The PDK used here is IHP SG13G2 with a modified .lib file: the timing, capacitance and power values were changed, while the .lef, .gds and wire RC files are unchanged. All results below are for the modified .lib, and differ from what the original PDK gives.

`config.mk`:
```
export PLATFORM = ihp-sg13g2
export DESIGN_NAME = alu_seq_loader
export DESIGN_NICKNAME = d
export VERILOG_FILES = /design/src/rtl/alu_seq_loader_pkg.sv /design/src/rtl/alu_seq_loader_btn_debounce.sv /design/src/rtl/alu_seq_loader.sv
export SDC_FILE = /design/constraint.sdc
export NUM_CORES = 1
export LEC_CHECK = 0
export BUFFER_PORTS_ARGS = -buffer_cell sg13g2_buf_4
export CORE_UTILIZATION = 40
export CTS_BUF_LIST = sg13g2_buf_4 sg13g2_buf_8
export CTS_CLUSTER_SIZE = 4
export DETAILED_ROUTE_END_ITERATION = 6
export GPL_TIMING_DRIVEN = 0
export LIB_FILES = /design/modified/sg13g2_stdcell_typ_1p20V_25C.lib
export SKIP_CTS_REPAIR_TIMING = 1
export SYNTH_ARGS = -nofsm -noshare
export SYNTH_HDL_FRONTEND = slang
export SYNTH_SLANG_ARGS = --single-unit
export TNS_END_PERCENT = 30
```
`constraint.sdc`:
```
create_clock -name clk -period 2 [get_ports clk]
set_clock_uncertainty 0.15 [all_clocks]
set_input_delay 0.2 -clock clk [delete_from_list [all_inputs] [get_ports clk]]
set_output_delay 0.2 -clock clk [all_outputs]
set_load 0.03 [all_outputs]
```
`src/rtl/alu_seq_loader_pkg.sv`:
```
// Shared definitions for the ALU sequence loader: FSM state encodings and
// button synchroniser depth.
package alu_seq_loader_pkg;

  // Number of flops in each raw-button synchroniser chain.
  localparam int unsigned SYNC_DEPTH = 2;

  // Loader states; encodings are shown directly on state_leds.
  typedef enum logic [1:0] {
    S_A   = 2'b00,
    S_B   = 2'b01,
    S_OP  = 2'b10,
    S_RES = 2'b11
  } state_e;

endpackage : alu_seq_loader_pkg

```
`src/rtl/alu_seq_loader_btn_debounce.sv`:
```
// Button conditioner: synchronises a raw asynchronous button, debounces it and
// emits a one-cycle pulse on each accepted press (0->1 of the stable level).
// Ports:
//   clk    - clock
//   reset  - synchronous, active-high reset
//   raw    - raw bouncy button input
//   pulse  - registered one-cycle press pulse
module btn_debounce
  import alu_seq_loader_pkg::*;
#(
  parameter int unsigned DEBOUNCE_CYCLES = 4
) (
  input  logic clk,
  input  logic reset,
  input  logic raw,
  output logic pulse
);

  localparam int unsigned CNT_W = (DEBOUNCE_CYCLES < 2) ? 1 : $clog2(DEBOUNCE_CYCLES + 1);

  logic [SYNC_DEPTH-1:0] sync_q, sync_d;
  logic                  stable_q, stable_d;
  logic [CNT_W-1:0]      cnt_q, cnt_d;
  logic                  pulse_q, pulse_d;
  logic                  synced;

  assign synced = sync_q[SYNC_DEPTH-1];

  // Next-state: shift the synchroniser, count consecutive differing cycles,
  // flip the stable level once the count completes.
  always_comb begin
    sync_d   = {sync_q[SYNC_DEPTH-2:0], raw};
    stable_d = stable_q;
    cnt_d    = '0;
    if (synced != stable_q) begin
      if (cnt_q == CNT_W'(DEBOUNCE_CYCLES - 1)) begin
        stable_d = synced;
      end else begin
        cnt_d = cnt_q + CNT_W'(1);
      end
    end
    pulse_d = stable_d & ~stable_q;
  end

  always_ff @(posedge clk) begin
    if (reset) begin
      sync_q   <= '0;
      stable_q <= 1'b0;
      cnt_q    <= '0;
      pulse_q  <= 1'b0;
    end else begin
      sync_q   <= sync_d;
      stable_q <= stable_d;
      cnt_q    <= cnt_d;
      pulse_q  <= pulse_d;
    end
  end

  assign pulse = pulse_q;

endmodule : btn_debounce

```
`src/rtl/alu_seq_loader.sv`:
```
// Steps a user through loading operand A, operand B and an opcode from the
// switches into an external ALU, then captures and displays the ALU result.
// Ports:
//   clk, reset             - clock, synchronous active-high reset
//   switches               - user data, sampled on an accepted step
//   btn_next, btn_clear    - raw bouncy step / clear buttons
//   alu_result             - combinational result from the external ALU
//   operand_a, operand_b   - registered ALU operands
//   op_code                - registered ALU opcode
//   leds                   - switches preview, or captured result in S_RES
//   state_leds             - current state encoding
//   result_valid           - leds is showing a captured result
module alu_seq_loader
  import alu_seq_loader_pkg::*;
#(
  parameter int unsigned DATA_WIDTH      = 8,
  parameter int unsigned OP_WIDTH        = 6,
  parameter int unsigned DEBOUNCE_CYCLES = 4
) (
  input  logic                  clk,
  input  logic                  reset,
  input  logic [DATA_WIDTH-1:0] switches,
  input  logic                  btn_next,
  input  logic                  btn_clear,
  input  logic [DATA_WIDTH-1:0] alu_result,
  output logic [DATA_WIDTH-1:0] operand_a,
  output logic [DATA_WIDTH-1:0] operand_b,
  output logic [OP_WIDTH-1:0]   op_code,
  output logic [DATA_WIDTH-1:0] leds,
  output logic [1:0]            state_leds,
  output logic                  result_valid
);

  logic next_pulse;
  logic clear_pulse;

  state_e                state_q, state_d;
  logic [DATA_WIDTH-1:0] operand_a_q, operand_a_d;
  logic [DATA_WIDTH-1:0] operand_b_q, operand_b_d;
  logic [OP_WIDTH-1:0]   op_code_q, op_code_d;
  logic [DATA_WIDTH-1:0] result_q, result_d;
  logic                  result_valid_q, result_valid_d;
  logic                  capture_pending_q, capture_pending_d;

  btn_debounce #(.DEBOUNCE_CYCLES(DEBOUNCE_CYCLES)) u_next (
    .clk   (clk),
    .reset (reset),
    .raw   (btn_next),
    .pulse (next_pulse)
  );

  btn_debounce #(.DEBOUNCE_CYCLES(DEBOUNCE_CYCLES)) u_clear (
    .clk   (clk),
    .reset (reset),
    .raw   (btn_clear),
    .pulse (clear_pulse)
  );

  // Next-state and datapath; clear overrides any simultaneous step.
  always_comb begin
    state_d           = state_q;
    operand_a_d       = operand_a_q;
    operand_b_d       = operand_b_q;
    op_code_d         = op_code_q;
    result_d          = result_q;
    result_valid_d    = result_valid_q;
    capture_pending_d = capture_pending_q;

    if (clear_pulse) begin
      state_d           = S_A;
      operand_a_d       = '0;
      operand_b_d       = '0;
      op_code_d         = '0;
      result_d          = '0;
      result_valid_d    = 1'b0;
      capture_pending_d = 1'b0;
    end else begin
      case (state_q)
        S_A: begin
          if (next_pulse) begin
            operand_a_d = switches;
            state_d     = S_B;
          end
        end
        S_B: begin
          if (next_pulse) begin
            operand_b_d = switches;
            state_d     = S_OP;
          end
        end
        S_OP: begin
          if (next_pulse) begin
            op_code_d         = switches[OP_WIDTH-1:0];
            capture_pending_d = 1'b1;
            state_d           = S_RES;
          end
        end
        S_RES: begin
          // Capture takes priority; a step during capture is dropped.
          if (capture_pending_q) begin
            result_d          = alu_result;
            result_valid_d    = 1'b1;
            capture_pending_d = 1'b0;
          end else if (next_pulse && result_valid_q) begin
            result_valid_d = 1'b0;
            state_d        = S_A;
          end
        end
        default: state_d = S_A;
      endcase
    end
  end

  always_ff @(posedge clk) begin
    if (reset) begin
      state_q           <= S_A;
      operand_a_q       <= '0;
      operand_b_q       <= '0;
      op_code_q         <= '0;
      result_q          <= '0;
      result_valid_q    <= 1'b0;
      capture_pending_q <= 1'b0;
    end else begin
      state_q           <= state_d;
      operand_a_q       <= operand_a_d;
      operand_b_q       <= operand_b_d;
      op_code_q         <= op_code_d;
      result_q          <= result_d;
      result_valid_q    <= result_valid_d;
      capture_pending_q <= capture_pending_d;
    end
  end

  assign operand_a    = operand_a_q;
  assign operand_b    = operand_b_q;
  assign op_code      = op_code_q;
  assign state_leds   = 2'(state_q);
  assign result_valid = result_valid_q;
  // Live preview must follow switches without a cycle of lag.
  assign leds         = (state_q == S_RES) ? result_q : switches;

endmodule : alu_seq_loader
```
`ihp-sg13g2_excerpts/config.mk`:
```
# Excerpt of ihp-sg13g2/config.mk
# A value set with ?= is a default, which the design's own settings replace.
export DONT_USE_CELLS += \
sg13g2_lgcp_1 \
sg13g2_sighold \
sg13g2_slgcp_1 \
sg13g2_dfrbp_2
export CORE_MARGIN ?= 17.5
export PLACE_DENSITY ?= 0.65
export MIN_ROUTING_LAYER    ?= Metal2
export MAX_ROUTING_LAYER    ?= Metal5
```
`ihp-sg13g2_excerpts/tech.lef`:
```
# Excerpt of ihp-sg13g2/lef/sg13g2_tech.lef
LAYER Metal2
  TYPE ROUTING ;
  DIRECTION VERTICAL ;
  PITCH 0.48 ;
  WIDTH 0.20 ;
END Metal2
LAYER Metal3
  TYPE ROUTING ;
  DIRECTION HORIZONTAL ;
  PITCH 0.42 ;
  WIDTH 0.20 ;
END Metal3
LAYER Metal4
  TYPE ROUTING ;
  DIRECTION VERTICAL ;
  PITCH 0.48 ;
  WIDTH 0.20 ;
END Metal4
LAYER Metal5
  TYPE ROUTING ;
  DIRECTION HORIZONTAL ;
  PITCH 0.42 ;
  WIDTH 0.20 ;
END Metal5
# Excerpt of ihp-sg13g2/lef/sg13g2_stdcell.lef
SITE CoreSite
  CLASS CORE ;
  SIZE 0.48 BY 3.78 ;
END CoreSite
```
`ihp-sg13g2_excerpts/setRC.tcl`:
```
# Excerpt of ihp-sg13g2/setRC.tcl
# kohm/um and pF/um, for estimates until the routed wires are extracted.
set_layer_rc -layer Metal2 -resistance 2.53519E-03 -capacitance 1.69121E-04
set_layer_rc -layer Metal3 -resistance 1.54329E-03 -capacitance 1.82832E-04
set_layer_rc -layer Metal4 -resistance 6.31424E-04 -capacitance 1.66454E-04
set_layer_rc -layer Metal5 -resistance 6.84051E-04 -capacitance 8.57431E-05
set_wire_rc -signal -resistance 2.07259E-03 -capacitance 1.73072E-04
set_wire_rc -clock -resistance 2.48603E-03 -capacitance 1.44812E-04
```
`ihp-sg13g2_excerpts/modified/cells.lib`:
```
/* Modified .lib (not the original IHP SG13G2 values) */
/* An excerpt, not the whole library; the values are the modified ones that the flow read. It holds,
   for a selection of cell families, the type with the most total area after synthesis (run 1). Some
   cells of the worst setup path after layout (run 1) are included. Some of that path's arcs have
   their delay table, with only the index points near the path's slews and loads. Of an arc's
   conditions, only those that set its delay on the path are kept. Further tables are examples, with
   their first few index points only. Everything else is left out. */
/* /design/modified/sg13g2_stdcell_typ_1p20V_25C.lib (modified) */
library (sg13g2_stdcell_typ_1p20V_25C) {
  delay_model : table_lookup;
  capacitive_load_unit (1,pf);
  leakage_power_unit : "1pW";
  time_unit : "1ns";
  voltage_unit : "1V";
  nom_voltage : 1.2;
  power_lut_template (POWER_7x7ds1) {
    variable_1 : input_transition_time;
    variable_2 : total_output_net_capacitance;
  }
  lu_table_template (TIMING_DELAY_7x7ds1) {
    variable_1 : input_net_transition;
    variable_2 : total_output_net_capacitance;
  }
  power_lut_template (passive_POWER_7x1ds1) {
    variable_1 : input_transition_time;
  }
  cell (sg13g2_a21oi_1) {
    area : 9.072;
    cell_leakage_power : 108.753;
    pin (Y) {
      direction : "output";
      function : "!((A1*A2)+B1)";
      timing () {
        related_pin : "A1";
        timing_sense : negative_unate;
        timing_type : combinational;
        cell_rise (TIMING_DELAY_7x7ds1) {
          index_1 ("0.0186, 0.0966, 0.174");
          index_2 ("0.001, 0.0234");
          values ( \
            "0.0431574, 0.164407", \
            "0.066836, 0.194269", \
            "0.0797977, 0.219376" \
          );
        }
      }
    }
    pin (A1) {
      direction : "input";
      capacitance : 0.00349615;
    }
    pin (A2) {
      direction : "input";
      capacitance : 0.00353741;
    }
    pin (B1) {
      direction : "input";
      capacitance : 0.00333882;
    }
  }
  cell (sg13g2_and2_1) {
    area : 9.072;
    cell_leakage_power : 143.114;
    pin (X) {
      direction : "output";
      function : "(A*B)";
      timing () {
        related_pin : "A";
        timing_sense : positive_unate;
        timing_type : combinational;
        cell_rise (TIMING_DELAY_7x7ds1) {
          index_1 ("0.0186, 0.0966, 0.174");
          index_2 ("0.001, 0.0234");
          values ( \
            "0.0576788, 0.117521", \
            "0.0856839, 0.146373", \
            "0.104062, 0.16547" \
          );
        }
      }
    }
    pin (A) {
      direction : "input";
      capacitance : 0.00322905;
    }
    pin (B) {
      direction : "input";
      capacitance : 0.00322087;
    }
  }
  cell (sg13g2_buf_1) {
    area : 7.2576;
    pin (X) {
      direction : "output";
      function : "A";
      timing () {
        related_pin : "A";
        timing_sense : positive_unate;
        timing_type : combinational;
        cell_rise (TIMING_DELAY_7x7ds1) {
          index_1 ("0.0186, 0.0966");
          index_2 ("0.001, 0.0234, 0.039, 0.0648");
          values ( \
            "0.0392637, 0.0910989, 0.125524, 0.182347", \
            "0.0655497, 0.11789, 0.152371, 0.209105" \
          );
        }
        cell_fall (TIMING_DELAY_7x7ds1) {
          index_1 ("0.0186, 0.0966");
          index_2 ("0.039, 0.0648");
          values ( \
            "0.112791, 0.158133", \
            "0.139897, 0.185275" \
          );
        }
      }
    }
    pin (A) {
      direction : "input";
      capacitance : 0.00269343;
    }
  }
  cell (sg13g2_buf_4) {
    area : 14.5152;
    pin (X) {
      direction : "output";
      function : "A";
      timing () {
        related_pin : "A";
        timing_sense : positive_unate;
        timing_type : combinational;
        cell_rise (TIMING_DELAY_7x7ds1) {
          index_1 ("0.0186, 0.0966");
          index_2 ("0.001, 0.0936");
          values ( \
            "0.0559815, 0.115713", \
            "0.088924, 0.14959" \
          );
        }
        cell_fall (TIMING_DELAY_7x7ds1) {
          index_1 ("0.0186, 0.0966");
          index_2 ("0.001, 0.0936, 0.156");
          values ( \
            "0.0493312, 0.10005, 0.128027", \
            "0.0788776, 0.130393, 0.158494" \
          );
        }
      }
    }
    pin (A) {
      direction : "input";
      capacitance : 0.00440556;
    }
  }
  cell (sg13g2_buf_8) {
    area : 23.5872;
    cell_leakage_power : 450.249;
    pin (X) {
      direction : "output";
      function : "A";
    }
    pin (A) {
      direction : "input";
      capacitance : 0.0101933;
    }
  }
  cell (sg13g2_dfrbpq_1) {
    area : 48.9888;
    cell_leakage_power : 525.831;
    pin (Q) {
      direction : "output";
      function : "IQ";
      timing () {
        related_pin : "CLK";
        timing_sense : non_unate;
        timing_type : rising_edge;
        cell_rise (TIMING_DELAY_7x7ds1) {
          index_1 ("0.0186, 0.0966, 0.174");
          index_2 ("0.001, 0.0234, 0.039");
          values ( \
            "0.146933, 0.208263, 0.24898", \
            "0.18225, 0.24412, 0.284946", \
            "0.206379, 0.268135, 0.308951" \
          );
        }
      }
    }
    pin (CLK) {
      direction : "input";
      capacitance : 0.00307434;
      internal_power () {
        rise_power (passive_POWER_7x1ds1) {
          index_1 ("0.0186, 0.0966, 0.174");
          values ( \
            "0.0121515, 0.0117266, 0.0117556" \
          );
        }
      }
    }
    pin (D) {
      direction : "input";
      capacitance : 0.00157578;
    }
    pin (RESET_B) {
      direction : "input";
      capacitance : 0.00564619;
    }
    ff (IQ,IQN) {
      clear : "RESET_B'";
      clocked_on : "CLK";
      next_state : "D";
    }
  }
  cell (sg13g2_inv_1) {
    area : 5.4432;
    cell_leakage_power : 46.6224;
    pin (Y) {
      direction : "output";
      function : "!(A)";
      timing () {
        related_pin : "A";
        timing_sense : negative_unate;
        timing_type : combinational;
        cell_rise (TIMING_DELAY_7x7ds1) {
          index_1 ("0.0186, 0.0966");
          index_2 ("0.001, 0.0234");
          values ( \
            "0.0137783, 0.0568809", \
            "0.0266884, 0.0853439" \
          );
        }
      }
    }
    pin (A) {
      direction : "input";
      capacitance : 0.00318287;
    }
  }
  cell (sg13g2_mux2_1) {
    area : 18.144;
    cell_leakage_power : 293.143;
    pin (X) {
      direction : "output";
      function : "(!S*A0)+(S*A1)";
      timing () {
        related_pin : "S";
        timing_sense : negative_unate;
        timing_type : combinational;
        when : "(A0 * !A1)";
        cell_rise (TIMING_DELAY_7x7ds1) {
          index_1 ("0.0966, 0.174");
          index_2 ("0.001, 0.0234, 0.039");
          values ( \
            "0.0982496, 0.144018, 0.172858", \
            "0.111918, 0.157669, 0.186457" \
          );
        }
      }
      internal_power () {
        related_pin : "S";
        rise_power (POWER_7x7ds1) {
          index_1 ("0.0186, 0.0966");
          index_2 ("0.001, 0.0234, 0.039");
          values ( \
            "0.0123444, 0.012862, 0.0128994", \
            "0.0122202, 0.0127116, 0.012791" \
          );
        }
      }
    }
    pin (A0) {
      direction : "input";
      capacitance : 0.00300299;
    }
    pin (A1) {
      direction : "input";
      capacitance : 0.00311538;
    }
    pin (S) {
      direction : "input";
      capacitance : 0.00545433;
    }
  }
  cell (sg13g2_nand2_1) {
    area : 7.2576;
    cell_leakage_power : 61.7467;
    pin (Y) {
      direction : "output";
      function : "!(A*B)";
      timing () {
        related_pin : "A";
        timing_sense : negative_unate;
        timing_type : combinational;
        cell_fall (TIMING_DELAY_7x7ds1) {
          index_1 ("0.0966, 0.174");
          index_2 ("0.001, 0.0234, 0.039");
          values ( \
            "0.0359932, 0.112607, 0.15652", \
            "0.0447254, 0.136815, 0.183729" \
          );
        }
      }
      internal_power () {
        related_pin : "B";
        rise_power (POWER_7x7ds1) {
          index_1 ("0.0186, 0.0966");
          index_2 ("0.001, 0.0234, 0.039");
          values ( \
            "0.00138107, 0.00148553, 0.00146805", \
            "0.00127306, 0.00138915, 0.00139283" \
          );
        }
      }
    }
    pin (A) {
      direction : "input";
      capacitance : 0.00265506;
    }
    pin (B) {
      direction : "input";
      capacitance : 0.00273987;
    }
  }
  cell (sg13g2_nor3_1) {
    area : 9.072;
    cell_leakage_power : 66.5589;
    pin (Y) {
      direction : "output";
      function : "!(A+B+C)";
      timing () {
        related_pin : "A";
        timing_sense : negative_unate;
        timing_type : combinational;
        cell_rise (TIMING_DELAY_7x7ds1) {
          index_1 ("0.0186, 0.0966");
          index_2 ("0.001, 0.0234");
          values ( \
            "0.0445246, 0.159849", \
            "0.0593572, 0.175731" \
          );
        }
      }
    }
    pin (A) {
      direction : "input";
      capacitance : 0.00361318;
    }
    pin (B) {
      direction : "input";
      capacitance : 0.00362671;
    }
    pin (C) {
      direction : "input";
      capacitance : 0.00347851;
    }
  }
  cell (sg13g2_o21ai_1) {
    area : 9.072;
    cell_leakage_power : 168.431;
    pin (Y) {
      direction : "output";
      function : "!((A1+A2)*B1)";
      timing () {
        related_pin : "A1";
        timing_sense : negative_unate;
        timing_type : combinational;
        cell_rise (TIMING_DELAY_7x7ds1) {
          index_1 ("0.0186, 0.0966");
          index_2 ("0.001, 0.0234");
          values ( \
            "0.0454522, 0.152066", \
            "0.0648368, 0.174102" \
          );
        }
      }
    }
    pin (A1) {
      direction : "input";
      capacitance : 0.0030344;
    }
    pin (A2) {
      direction : "input";
      capacitance : 0.00300654;
    }
    pin (B1) {
      direction : "input";
      capacitance : 0.00288867;
    }
  }
  cell (sg13g2_or2_1) {
    area : 9.072;
    cell_leakage_power : 95.3628;
    pin (X) {
      direction : "output";
      function : "(A+B)";
      timing () {
        related_pin : "A";
        timing_sense : positive_unate;
        timing_type : combinational;
        cell_rise (TIMING_DELAY_7x7ds1) {
          index_1 ("0.0186, 0.0966, 0.174");
          index_2 ("0.001, 0.0234");
          values ( \
            "0.042275, 0.0917557", \
            "0.0701478, 0.120021", \
            "0.0881227, 0.138648" \
          );
        }
      }
    }
    pin (A) {
      direction : "input";
      capacitance : 0.00308594;
    }
    pin (B) {
      direction : "input";
      capacitance : 0.0028714;
    }
  }
  cell (sg13g2_tiehi) {
    area : 7.2576;
    cell_leakage_power : 45.2916;
    pin (L_HI) {
      direction : "output";
      function : "1";
    }
  }
  cell (sg13g2_xnor2_1) {
    area : 14.5152;
    cell_leakage_power : 188.924;
    pin (Y) {
      direction : "output";
      function : "!(A^B)";
      timing () {
        related_pin : "A";
        timing_sense : non_unate;
        timing_type : combinational;
        cell_rise (TIMING_DELAY_7x7ds1) {
          index_1 ("0.0186, 0.0966");
          index_2 ("0.001, 0.0234");
          values ( \
            "0.0440608, 0.150996", \
            "0.0663696, 0.177052" \
          );
        }
      }
    }
    pin (A) {
      direction : "input";
      capacitance : 0.00601532;
    }
    pin (B) {
      direction : "input";
      capacitance : 0.00544449;
    }
  }
}
```
# results with the modified .lib
======== Word-level counts from Yosys, hierarchy flattened ========
Cells that the tools add are included.
operators by class
  add/sub/neg operators ................... 2
  equality and inequality tests ........... 12
  muxes and demuxes ....................... 15
  bitwise gates (word level) .............. 6
  reductions and logical operators ........ 14
operators by type and width
  kind                                                              count
  2-bit AND reduction                                               6
  2-bit two-way mux                                                 5
  8-bit two-way mux                                                 1
  2-bit case mux with 4 select lines                                1
  1-bit two-way mux                                                 7
  3-bit by 1-bit adder with 3-bit output (second input constant)    2
  3-bit by 2-bit == test with 1-bit output (second input constant)  2
  2-bit by 1-bit != test with 1-bit output (second input constant)  3
  3-bit OR reduction                                                2
  5-bit AND reduction                                               1
  2-bit == test (second input constant)                             2
  2-bit != test (second input constant)                             2
  1-bit NOT                                                         4
  2-bit nonzero test                                                2
  1-bit bitwise AND                                                 2
  2-bit by 1-bit == test with 1-bit output (second input constant)  1
  2-bit logical NOT                                                 1
  1-bit != test                                                     2
  1-bit case mux with 2 select lines                                1
  2-bit OR reduction                                                1
  1-bit logical AND                                                 1
word-level totals
  register bits ........................... 48
  input bits .............................. 20
  output and inout bits ................... 33
  word-level logic and storage cells ...... 64

======== Logic depth before layout (Yosys ltp) ========
Gate-level depths: netlist (run 1).
  word-level depth ........................ 4
  mapped depth ............................ 5
  mapped depth without buffers ............ 3

======== By module ========
From an unflattened synthesis (run 1), not the netlist that was laid out.
unflattened totals
  cells, all modules ...................... 208
  area total of the unflattened synthesis .. 3973.5 um^2
modules (own cells, without submodules)
  module          instances  cells an instance  area an instance (um^2)  seq. area each (um^2)
  alu_seq_loader  1          162                2961.1                   1665.6
  btn_debounce    2          23                 506.2                    342.9

======== Least setup slack after synthesis (run 1) ========
Ideal clock, no wire load.
  path kind ............................... reg2out
  from .................................... reg state_q[1] (netlist: state_leds[1])
  to ...................................... out leds[0]
  arrival time ............................ 0.577 ns
  data required time ...................... 1.650 ns
  slack ................................... 1.073 ns
  stages on the path, launching flop included .. 4
  path buffers ............................ 1
  cells stage by stage .................... dfrbpq_1 > nand2_1 > buf_4 > mux2_1
on the way
  word-level cells in the longest chain between the ends .. 2
ends and longest elaborated chain
  element                   RTL line               source
  start: declaration        alu_seq_loader.sv:37   state_e state_q, state_d;
  start signal: assignment  alu_seq_loader.sv:124  state_q <= state_d;
  2-bit == test             alu_seq_loader.sv:140  assign leds = (state_q == S_RES) ? result_q : switches;
  8-bit two-way mux         alu_seq_loader.sv:140
  end: declaration          alu_seq_loader.sv:29   output logic [DATA_WIDTH-1:0] leds,
Every way passes these cells.

======== Worst setup path in the final report (run 1) ========
  from .................................... reg state_q[1] (netlist: state_leds[1])
  to ...................................... out leds[3]
The elaborated chain is that of the path after synthesis.

======== Cells and area after synthesis (run 1), for the excerpt's cell types ========
instances and area
  cell type                      count  area of all instances (um^2)
  dfrbpq_1                       48     2351.5
  mux2_1                         16     290.3
  nand2_1                        33     239.5
  o21ai_1                        17     154.2
  and2_1                         16     145.2
  a21oi_1                        14     127.0
  buf_8                          3      70.8
  buf_4                          4      58.1
  xnor2_1                        4      58.1
  nor3_1                         6      54.4
  or2_1                          3      27.2
  inv_1                          3      16.3
  buf_1                          2      14.5
  tiehi                          1      7.3
  types not in the excerpt (10)  35     341.1
  total                          205    3955.4

======== Cell delays on the worst setup path of the routed design (run 1) ========
Extracted parasitics: loads include the wires, and delays are computed at the effective capacitance, not at the whole load.
launch
  path kind ............................... reg2out
  launch clock arrival .................... 0.1795 ns
arcs
  cell type  timing arc  edges       input wire delay (ns)  input slew (ns)  load capacitance (pF)  arc delay (ns)  arrival at the output (ns)
  dfrbpq_1   CLK->Q      rise->rise  0.0000                 0.0347           0.0138                 0.1893          0.3688
  buf_1      A->X        rise->rise  0.0002                 0.0609           0.0370                 0.1355          0.5045
  nand2_1    A->Y        rise->fall  0.0003                 0.1234           0.0050                 0.0534          0.5583
  buf_4      A->X        fall->fall  0.0000                 0.0386           0.0232                 0.0689          0.6272
  buf_1      A->X        fall->fall  0.0001                 0.0252           0.0475                 0.1295          0.7568
  mux2_1     S->X        fall->rise  0.0006                 0.1197           0.0096                 0.1198          0.8773
  buf_4      A->X        rise->rise  0.0002                 0.0361           0.0326                 0.0836          0.9611
at the end point
  arrival time ............................ 0.9615 ns
  data required time ...................... 1.6500 ns
  slack ................................... 0.6885 ns

# results with the modified .lib
==> key figures, run 1 <==
Timing
  • Highest clock rate: 762 MHz
  • Setup TNS: 0 ns
  • Slew Limit Fails: 0
  • Measured slew at the worst slew-check pin: 0.160 ns
  • Hold Vio Cnt, Final: 0
  • Minimum clock period: 1.31 ns
  • RSZ-0062 raised after global routing: no
  • Tcrit/Tclk final: 65.6%
  • Setup violations, final: 0
  • Max-fanout violation count: 0
  • Slew HR: 93.6%

Global route
  • GRT Overall Usage: 5.67%
  • Largest net degree at the start of global routing: 9
  • Vias in the first global route: 1,621
  • First-pass GRT wire length: 10.8 mm
  • Initial antenna violation count: 0
  • Grt ovf: 0

Synthesis
  • Post-Syn Area: 0.00396 mm²
  • Count of state elements after synthesis: 48
  • Synth unique cells: 24
  • Cell taking the most area after synthesis: dfrbpq_1
  • Sequential cell area fraction in the yosys report: 59.4%
  • Top FF cell, synth: dfrbpq_1
  • Syn_area_per_cell: 19.3 µm²
  • Yosys top cell area share: 59.4%
  • Ys Warns: 1
  • Synth area leaders: dfrbpq_1 59%, mux2_1 7.3%, nand2_1 6.1%, o21ai_1 3.9%, and2_1 3.7%
  • Synth Instances: 205

Routing
  • DRT Pass-1 Iters: 4
  • DRC: 0
  • Vias: 1,674
  • Routed WL per cell: 22.0 µm
  • Initial DRC count: 69
  • Final WL: 7.34 mm
  • Vias/cell: 5.03
  • Routed Antenna Nets: 0

Placement
  • Dpl hpwl: 5.82 mm
  • IO Port Bufs: 52
  • Routability Congestion: 0.454

Run
  • Max-Cap Viols: 0

Clock tree
  • H-Tree Depth: 3
  • Clk Latency, worst-skew pair: 0.18 ns
  • Inserted Clock Buffers: 9
  • Root Driver: buf_4
  • Clk buf depth: 2
  • Worst-path clk slew: 0.04 ns
  • CTS Sinks: 48
  • CTS tree: built

Worst setup path
  • CP Cell Sequence: buf_1 > nand2_1 > buf_4 > buf_1 > mux2_1 > buf_4
  • Setup crit end: leds[3]
  • Worst R2R Path Depth: 7
  • Reg2reg start: state_leds[1]
  • R2r setup slk: 0.96 ns
  • Critical Path AT: 0.96 ns
  • CP Max Fanout: 8
  • Critical path's largest stage delay: 0.19 ns
  • Critical path class: flop to output port
  • CP Capture Type: output port
  • FF-to-FF End: operand_b[0]
  • CP max stage cell: dfrbpq_1
  • Start point of the critical path: state_leds[1]
  • Worst setup SP type: flop
  • CP required: 1.65 ns

Floorplanning
  • Site Rows: 25
  • Tapcells: 0
  • Die H: 134 µm
  • Full die area: 0.0181 mm²
  • Initial Util: 42.3%
  • # IOs: 53
  • Core area: 0.00934 mm²
  • Die W: 134 µm

Status
  • Status: completed

Final layout
  • Nets: 355
  • Final core utilization: 57.8%
  • Multi-input logic area: 0.00140 mm²
  • Fill cell count: 506
  • Ratio of cells with drive above 1 in the final layout: 21.9%
  • Most frequent cells in the layout: 65 x buf_4, 48 x dfrbpq_1, 48 x tiehi, 33 x nand2_1, 17 x o21ai_1
  • Leading cell type in the layout, fill and taps excluded: buf_4
  • Area Overhead vs Synth: 36.5%
  • Reg area: 0.00235 mm²
  • Antenna Cells: 0

Power
  • Lkg Pwr: 0.224 µW
  • Pwr dens: 348 mW/mm²
  • Power Total: 1880 µW
  • Peak supply drop: 4.05 mV

Worst hold path
  • Worst hold path class: input pin to flop
==> worst min-delay path by stage <==
stage | to | from | cells after the start | slack (ns)
floorplan | u_clear.sync_q[1] | u_clear.sync_q[0] | 1 | 0.06
global placement | u_clear.sync_q[1] | u_clear.sync_q[0] | 1 | 0.06
detailed placement | u_clear.sync_q[1] | u_clear.sync_q[0] | 1 | 0.06
CTS | u_next.sync_q[0] | btn_next | 2 | -0.03
global route | result_q[2] | alu_result[2] | 3 | -0.001
finish | result_q[2] | alu_result[2] | 3 | 0.005
==> sequential cells by signal, summed over array words and instances, names as in the netlist, 2 cells and up <==
register and flops:
operand_a 8, operand_b 8, result_q 8, op_code 6, u_clear.cnt_q 3, u_next.cnt_q 3
state_leds 2, u_clear.sync_q 2, u_next.sync_q 2
==> Yosys cell counts, types with 2 or more instances <==
library cell	instances
dfrbpq_1	48
or2_1	3
and2_1	16
buf_8	3
nor4_1	2
buf_4	4
inv_1	3
nand3_1	15
buf_1	2
nor2b_1	4
nor3_1	6
buf_2	4
mux2_1	16
xnor2_1	4
nand3b_1	4
nor2_1	2
a21oi_1	14
nand2_1	33
o21ai_1	17
==> per-layer routing <==
metal   global-route usage (%)  vias to the layer above  routed length [µm]  share of wire (%)
Metal1                       -                      940                   -                  -
Metal2                    15.5                      715                4280                 58
Metal3                    8.08                       19                2930                 40
Metal4                       0                        0                 128                1.7
Metal5                       0                        -                   0                  0
==> cells by family (layout without fill, tap and decap cells) <==
kind of cell / after synthesis / in the layout / synth area share [%]
AO/OA/AOI/OAI: 31 / 31 / 7.11
XOR/XNOR: 4 / 4 / 1.47
buffers and inverters: 16 / 97 / 4.95
flip-flops: 48 / 48 / 59.4
multiplexers: 16 / 16 / 7.34
other: 1 / 48 / 0.183
AND/OR/NAND/NOR: 89 / 89 / 19.5
==> cell type report <==
cell class,instances,share of cell area (%)
tie,48,6.45
inverter,3,0.302
clock buffer,9,2.42
multi-input combinational,140,25.9
buffer,13,3.33
sequential,48,43.5
timing repair buffer,72,18.0
==> critical path: cells and delay by family, from the launching register on <==
kind	cells	cell delay, ns
muxes	1	0.12
DFF	1	0.19
and+or+nand+nor	1	0.05
buffers and inverters	4	0.42
==> power breakdown <==
group          total [µW]  internal [µW]  switching, µW
Combinational        96.8           44.8           51.9
Sequential           1430           1430           1.72
Clock                 351            135            216
Total                1880           1610            269
==> metrics by stage <==
stage	instances	cell area, µm²	setup slack (ns)	hold slack (ns)
finish	333	5400	0.689	0.00517
global route	333	5400	0.628	-0.00131
CTS	325	5270	0.682	-0.0346
detailed placement	316	5140	0.888	0.0635
global placement	304	5050	1.06	0.0602
floorplan	252	4300	1.07	0.0590
(Power assumes the default switching activity.)
==> inputs of run 2 (changes only) <==
==> constraint.sdc (replaced) <==
create_clock -name clk -period 1.22 [get_ports clk]
set_clock_uncertainty 0.15 [all_clocks]
set_input_delay 0.122 -clock clk [delete_from_list [all_inputs] [get_ports clk]]
set_output_delay 0.122 -clock clk [all_outputs]
set_load 0.03 [all_outputs]
# results with the modified .lib
==> key figures, run 2 (same netlist as run 1, synthesis figures left out) <==
Timing
  • Minimum clock period: 1.14 ns
  • Slew Limit Fails: 0 (unchanged)
  • Setup violations, final: 0 (unchanged)
  • Slew HR: 94.4% (+0.77 points)
  • RSZ-0062 raised after global routing: no
  • Tcrit/Tclk final: 93.7%
  • Max-fanout violation count: 0 (unchanged)
  • Post-route worst setup slack: 0.0774 ns (-0.611 ns)
  • Highest clock rate: 875 MHz
  • Measured slew at the worst slew-check pin: 0.141 ns (-0.0192 ns)
  • Hold Vio Cnt, Final: 0 (unchanged)

Power
  • Peak supply drop: 5.84 mV (+44%)
  • Power Total: 3100 µW (+65%)
  • Pwr dens: 555 mW/mm² (+59%)
  • Lkg Pwr: 0.218 µW (-2.5%)

Clock tree
  • Root Driver: buf_4
  • CTS tree: built
  • Clk Latency, worst-skew pair: 0.18 ns (about the same)
  • Clk buf depth: 2 (unchanged)
  • Worst-path clk slew: 0.04 ns (about the same)
  • CTS Sinks: 48 (unchanged)
  • H-Tree Depth: 3 (unchanged)
  • Inserted Clock Buffers: 9 (unchanged)

Routing
  • Initial DRC count: 91 (+32%)
  • DRC: 0 (unchanged)
  • Routed WL per cell: 21.6 µm (-2.1%)
  • DRT Pass-1 Iters: 4 (unchanged)
  • Routed Antenna Nets: 0 (unchanged)
  • Vias/cell: 5.00 (-0.54%)
  • Vias: 1,720 (+2.7%)
  • Final WL: 7.42 mm (+1.1%)

Worst setup path
  • CP required: 0.95 ns (-0.70 ns)
  • CP Cell Sequence: buf_2 > nand2_1 > buf_4 > buf_2 > mux2_1 > buf_4
  • Reg2reg start: state_leds[1]
  • R2r setup slk: 0.22 ns (-0.74 ns)
  • Worst R2R Path Depth: 7 (unchanged)
  • CP max stage cell: dfrbpq_1
  • Critical path class: flop to output port
  • CP Capture Type: output port
  • Critical path's largest stage delay: 0.19 ns (about the same)
  • FF-to-FF End: operand_b[0]
  • Critical Path AT: 0.87 ns (-0.09 ns)
  • Start point of the critical path: state_leds[1]
  • Worst setup SP type: flop
  • CP Max Fanout: 8 (unchanged)

Floorplanning
  • Die W: 134 µm (unchanged)
  • Tapcells: 0 (unchanged)
  • Initial Util: 42.3% (unchanged)
  • Die H: 134 µm (unchanged)
  • Site Rows: 25 (unchanged)
  • # IOs: 53 (unchanged)
  • Core area: 0.00934 mm² (unchanged)
  • Full die area: 0.0181 mm² (unchanged)

Final layout
  • Most frequent cells in the layout: 65 x buf_4, 48 x dfrbpq_1, 48 x tiehi, 33 x nand2_1, 19 x dlygate4sd3_1
  • Reg area: 0.00235 mm² (unchanged)
  • Multi-input logic area: 0.00140 mm² (unchanged)
  • Fill cell count: 493 (-2.6%)
  • Post-Layout Inst Area: 0.00558 mm² (+3.4%)
  • Nets: 366 (+3.1%)
  • Leading cell type in the layout, fill and taps excluded: buf_4
  • Area Overhead vs Synth: 41.2%
  • Ratio of cells with drive above 1 in the final layout: 22.1% (+0.17 points)
  • Antenna Cells: 0 (unchanged)
  • Final std cells w/o fill: 344 (+3.3%)

Worst hold path
  • Hold path cells: 1 (-2)
  • Worst min-delay path endpoint: u_clear.sync_q[1]
  • Hold Path Origin: u_clear.sync_q[0]
  • Worst hold path class: flop to flop

Global route
  • Largest net degree at the start of global routing: 9 (unchanged)
  • First-pass GRT wire length: 10.8 mm (unchanged)
  • Vias in the first global route: 1,621 (unchanged)
  • Grt ovf: 0 (unchanged)
  • GRT Overall Usage: 5.67% (unchanged)
  • Initial antenna violation count: 0 (unchanged)

Placement
  • Dpl hpwl: 5.82 mm (unchanged)
  • Routability Congestion: 0.454 (unchanged)
  • Setup WS pre-CTS: 0.186 ns (-0.702 ns)
  • Dpl cells: 316 (unchanged)
  • Cell Area, Placed: 0.00514 mm² (unchanged)
  • IO Port Bufs: 52 (unchanged)

Status
  • Status: completed

Run
  • Max-Cap Viols: 0 (unchanged)
run 2: layer usage:
layer   up-vias  routed length [µm]  GRT usage (%)
Metal3       20                2960           8.08
Metal5        -                   0              0
Metal4        0                 149              0
Metal1      963                   -              -
Metal2      737                4310           15.5
run 2: worst max path at each step:
stage                        to  slack (ns)  depth (start not counted)
global route            leds[3]        0.01                          6
detailed placement      leds[3]        0.19                          6
floorplan           result_q[0]        0.36                          4
finish                  leds[3]        0.08                          6
global placement    result_q[6]        0.35                          4
CTS                     leds[3]       -0.02                          6
run 2: through the flow:
step	hold slack (ns)	utilization (%)	setup TNS, ns
floorplan	0.0186	-	0
global placement	0.0602	54.1	0
detailed placement	0.0635	55.0	0
CTS	-0.113	56.4	-0.0762
global route	0.0771	59.8	0
finish	0.0726	59.8	0
run 2: layout make-up:
class | instances | area share, %
tie cells | 48 | 6.24
plain buffers | 13 | 3.22
flip-flops and latches | 48 | 42.1
inverters | 3 | 0.292
multi-input cells | 140 | 25.1
repair buffers | 83 | 20.7
clock buffers | 9 | 2.34
run 2: power breakdown:
group	internal, µW	switching (µW)
registers	2350	2.81
logic	88.7	88.9
clock network	221	352
run 2: critical path, delay by kind of cell (launching register included):
kind          cells  cell delay, ns
buf+inv           4            0.35
simple gates      1            0.04
flops             1            0.19
mux               1            0.11
==> inputs of run 3 (changes only) <==
--- a/config.mk
+++ b/config.mk
@@ -6,12 +6,15 @@
 export NUM_CORES = 1
 export LEC_CHECK = 0
 export BUFFER_PORTS_ARGS = -buffer_cell sg13g2_buf_4
-export CORE_UTILIZATION = 40
+export CELL_PAD_IN_SITES_DETAIL_PLACEMENT = 1
+export CELL_PAD_IN_SITES_GLOBAL_PLACEMENT = 2
+export CORE_UTILIZATION = 37
 export CTS_BUF_LIST = sg13g2_buf_4 sg13g2_buf_8
 export CTS_CLUSTER_SIZE = 4
 export DETAILED_ROUTE_END_ITERATION = 6
 export GPL_TIMING_DRIVEN = 0
 export LIB_FILES = /design/modified/sg13g2_stdcell_typ_1p20V_25C.lib
+export PLACE_DENSITY_LB_ADDON = 0.1
 export SKIP_CTS_REPAIR_TIMING = 1
 export SYNTH_ARGS = -nofsm -noshare
 export SYNTH_HDL_FRONTEND = slang
# results with the modified .lib
==> key figures, run 3 (same netlist as run 1, synthesis figures left out) <==
Worst setup path
  • Reg2reg start: state_leds[1]
  • R2r setup slk: 0.23 ns (about the same)
  • Worst setup SP type: flop
  • Worst R2R Path Depth: 7 (unchanged)
  • FF-to-FF End: operand_b[0]
  • CP required: 0.95 ns (about the same)
  • CP Max Fanout: 8 (unchanged)
  • Critical Path AT: 0.87 ns (about the same)
  • CP Capture Type: output port
  • Critical path class: flop to output port

Timing
  • Tcrit/Tclk final: 93.2% (-0.44 points)
  • Max-fanout violation count: 0 (unchanged)
  • Hold slack: 0.0725 ns (-0.000126 ns)
  • Minimum clock period: 1.14 ns (-0.00541 ns)
  • Measured slew at the worst slew-check pin: 0.149 ns (+0.00811 ns)
  • RSZ-0062 raised after global routing: no
  • Highest clock rate: 879 MHz (+0.48%)
  • Slew Limit Fails: 0 (unchanged)
  • Slew HR: 94.1% (-0.32 points)
  • Hold Vio Cnt, Final: 0 (unchanged)
  • Setup violations, final: 0 (unchanged)

Worst hold path
  • Hold path cells: 1 (unchanged)
  • Hold Path Origin: u_next.sync_q[0]
  • Worst min-delay path endpoint: u_next.sync_q[1]
  • Worst hold path class: flop to flop

Power
  • Lkg Pwr: 0.228 µW (+4.5%)
  • Peak supply drop: 5.55 mV (-5.0%)
  • Power Total: 3110 µW (+0.22%)
  • Pwr dens: 554 mW/mm² (-0.33%)

Routing
  • Routed Metal2 length: 4.83 mm (+12%)
  • Metal3 wire length: 3.20 mm (+7.9%)
  • Initial DRC count: 49 (-46%)
  • Vias: 1,684 (-2.1%)
  • DRT Pass-1 Iters: 4 (unchanged)
  • DRC: 0 (unchanged)
  • Final WL: 8.09 mm (+8.9%)
  • Vias/cell: 4.88 (-2.4%)
  • WL Metal4: 60 µm (-60%)
  • Max layer used: Metal4
  • Routed Antenna Nets: 0 (unchanged)
  • Routed WL per cell: 23.4 µm (+8.6%)

Global route
  • Initial antenna violation count: 0 (unchanged)
  • Largest net degree at the start of global routing: 9 (unchanged)
  • First-pass GRT wire length: 12.7 mm (+17%)
  • Grt ovf: 0 (unchanged)
  • GRT Overall Usage: 6.08% (+0.41 points)
  • Vias in the first global route: 1,831 (+13%)

Floorplanning
  • Core area: 0.0101 mm² (+8.0%)
  • Site Rows: 26 (+4.0%)
  • Tapcells: 0 (unchanged)
  • Die W: 138 µm (+2.9%)
  • # IOs: 53 (unchanged)
  • Full die area: 0.0192 mm² (+6.0%)
  • Initial Util: 39.2% (-3.1 points)
  • Die H: 138 µm (+2.9%)

Clock tree
  • Inserted Clock Buffers: 9 (unchanged)
  • CTS tree: built
  • Root Driver: buf_4
  • H-Tree Depth: 3 (unchanged)
  • CTS Sinks: 48 (unchanged)
  • Clk Latency, worst-skew pair: 0.18 ns (about the same)
  • Clk buf depth: 2 (unchanged)
  • Worst-path clk slew: 0.04 ns (about the same)

Status
  • Status: completed

Placement
  • Dpl cells: 316 (unchanged)
  • Dpl hpwl: 6.36 mm (+9.2%)
  • IO Port Bufs: 52 (unchanged)
  • Routability Congestion: 0.472 (+4.0%)

Final layout
  • Leading cell type in the layout, fill and taps excluded: buf_4
  • Nets: 367 (+0.27%)
  • Ratio of cells with drive above 1 in the final layout: 22.6% (+0.52 points)
  • Final std cells w/o fill: 345 (+0.29%)
  • Antenna Cells: 0 (unchanged)
  • Area Overhead vs Synth: 42.0%
  • Most frequent cells in the layout: 67 x buf_4, 48 x tiehi, 46 x dfrbpq_1, 33 x nand2_1, 20 x dlygate4sd3_1

Run
  • Max-Cap Viols: 0 (unchanged)
run 3: cell count changes in the layout (fill, tap and decap cells not counted):
cell and change:
buf_2 -2, buf_4 +2, dfrbpq_1 -2, dfrbpq_2 +2, dlygate4sd3_1 +1
run 3: worst max-delay path by stage:
stage | from | endpoint | slack, ns | depth (start not counted)
floorplan | state_leds[1] | result_q[0] | 0.36 | 4
global placement | state_leds[1] | leds[4] | 0.34 | 4
detailed placement | state_leds[1] | operand_b[0] | 0.15 | 7
CTS | state_leds[1] | leds[3] | -0.05 | 6
global route | state_leds[0] | leds[3] | 0.02 | 6
finish | state_leds[0] | leds[3] | 0.08 | 6
run 3: layer usage:
metal,GRT usage [%],vias to the layer above
Metal1,-,966
Metal2,16.7,711
Metal3,8.65,7
Metal4,0,0
Metal5,0,-
run 3: area by class of cell:
type                       count  area [µm²]
fill                         672        4480
multi-input combinational    140        1400
tie                           48         348
timing repair buffer          84        1180
clock buffer                   9         131
inverter                       3        16.3
buffer                        13         180
sequential                    48        2360
run 3: metrics by stage:
stage | util, % | TNS, ns | cell area [µm²] | setup WS (ns)
after floorplan | - | 0 | 4300 | 0.358
after global placement | 50.0 | 0 | 5050 | 0.336
after detailed placement | 50.9 | 0 | 5140 | 0.153
after CTS | 52.2 | -0.270 | 5270 | -0.0531
after global routing | 55.6 | 0 | 5620 | 0.0152
final | 55.6 | 0 | 5620 | 0.0828
run 3: worst max-delay path: stages, from the launching register on:
cell      delay [ns]
dfrbpq_2        0.19
buf_4           0.09
nand2_1         0.04
buf_4           0.06
buf_2           0.11
mux2_1          0.11
buf_4           0.08
run 3: power breakdown:
| group | internal [µW] | switching, µW |
|---|---|---|
| registers | 2350 | 2.67 |
| logic | 90.1 | 90.9 |
| clock network | 221 | 356 |
| total | 2660 | 449 |
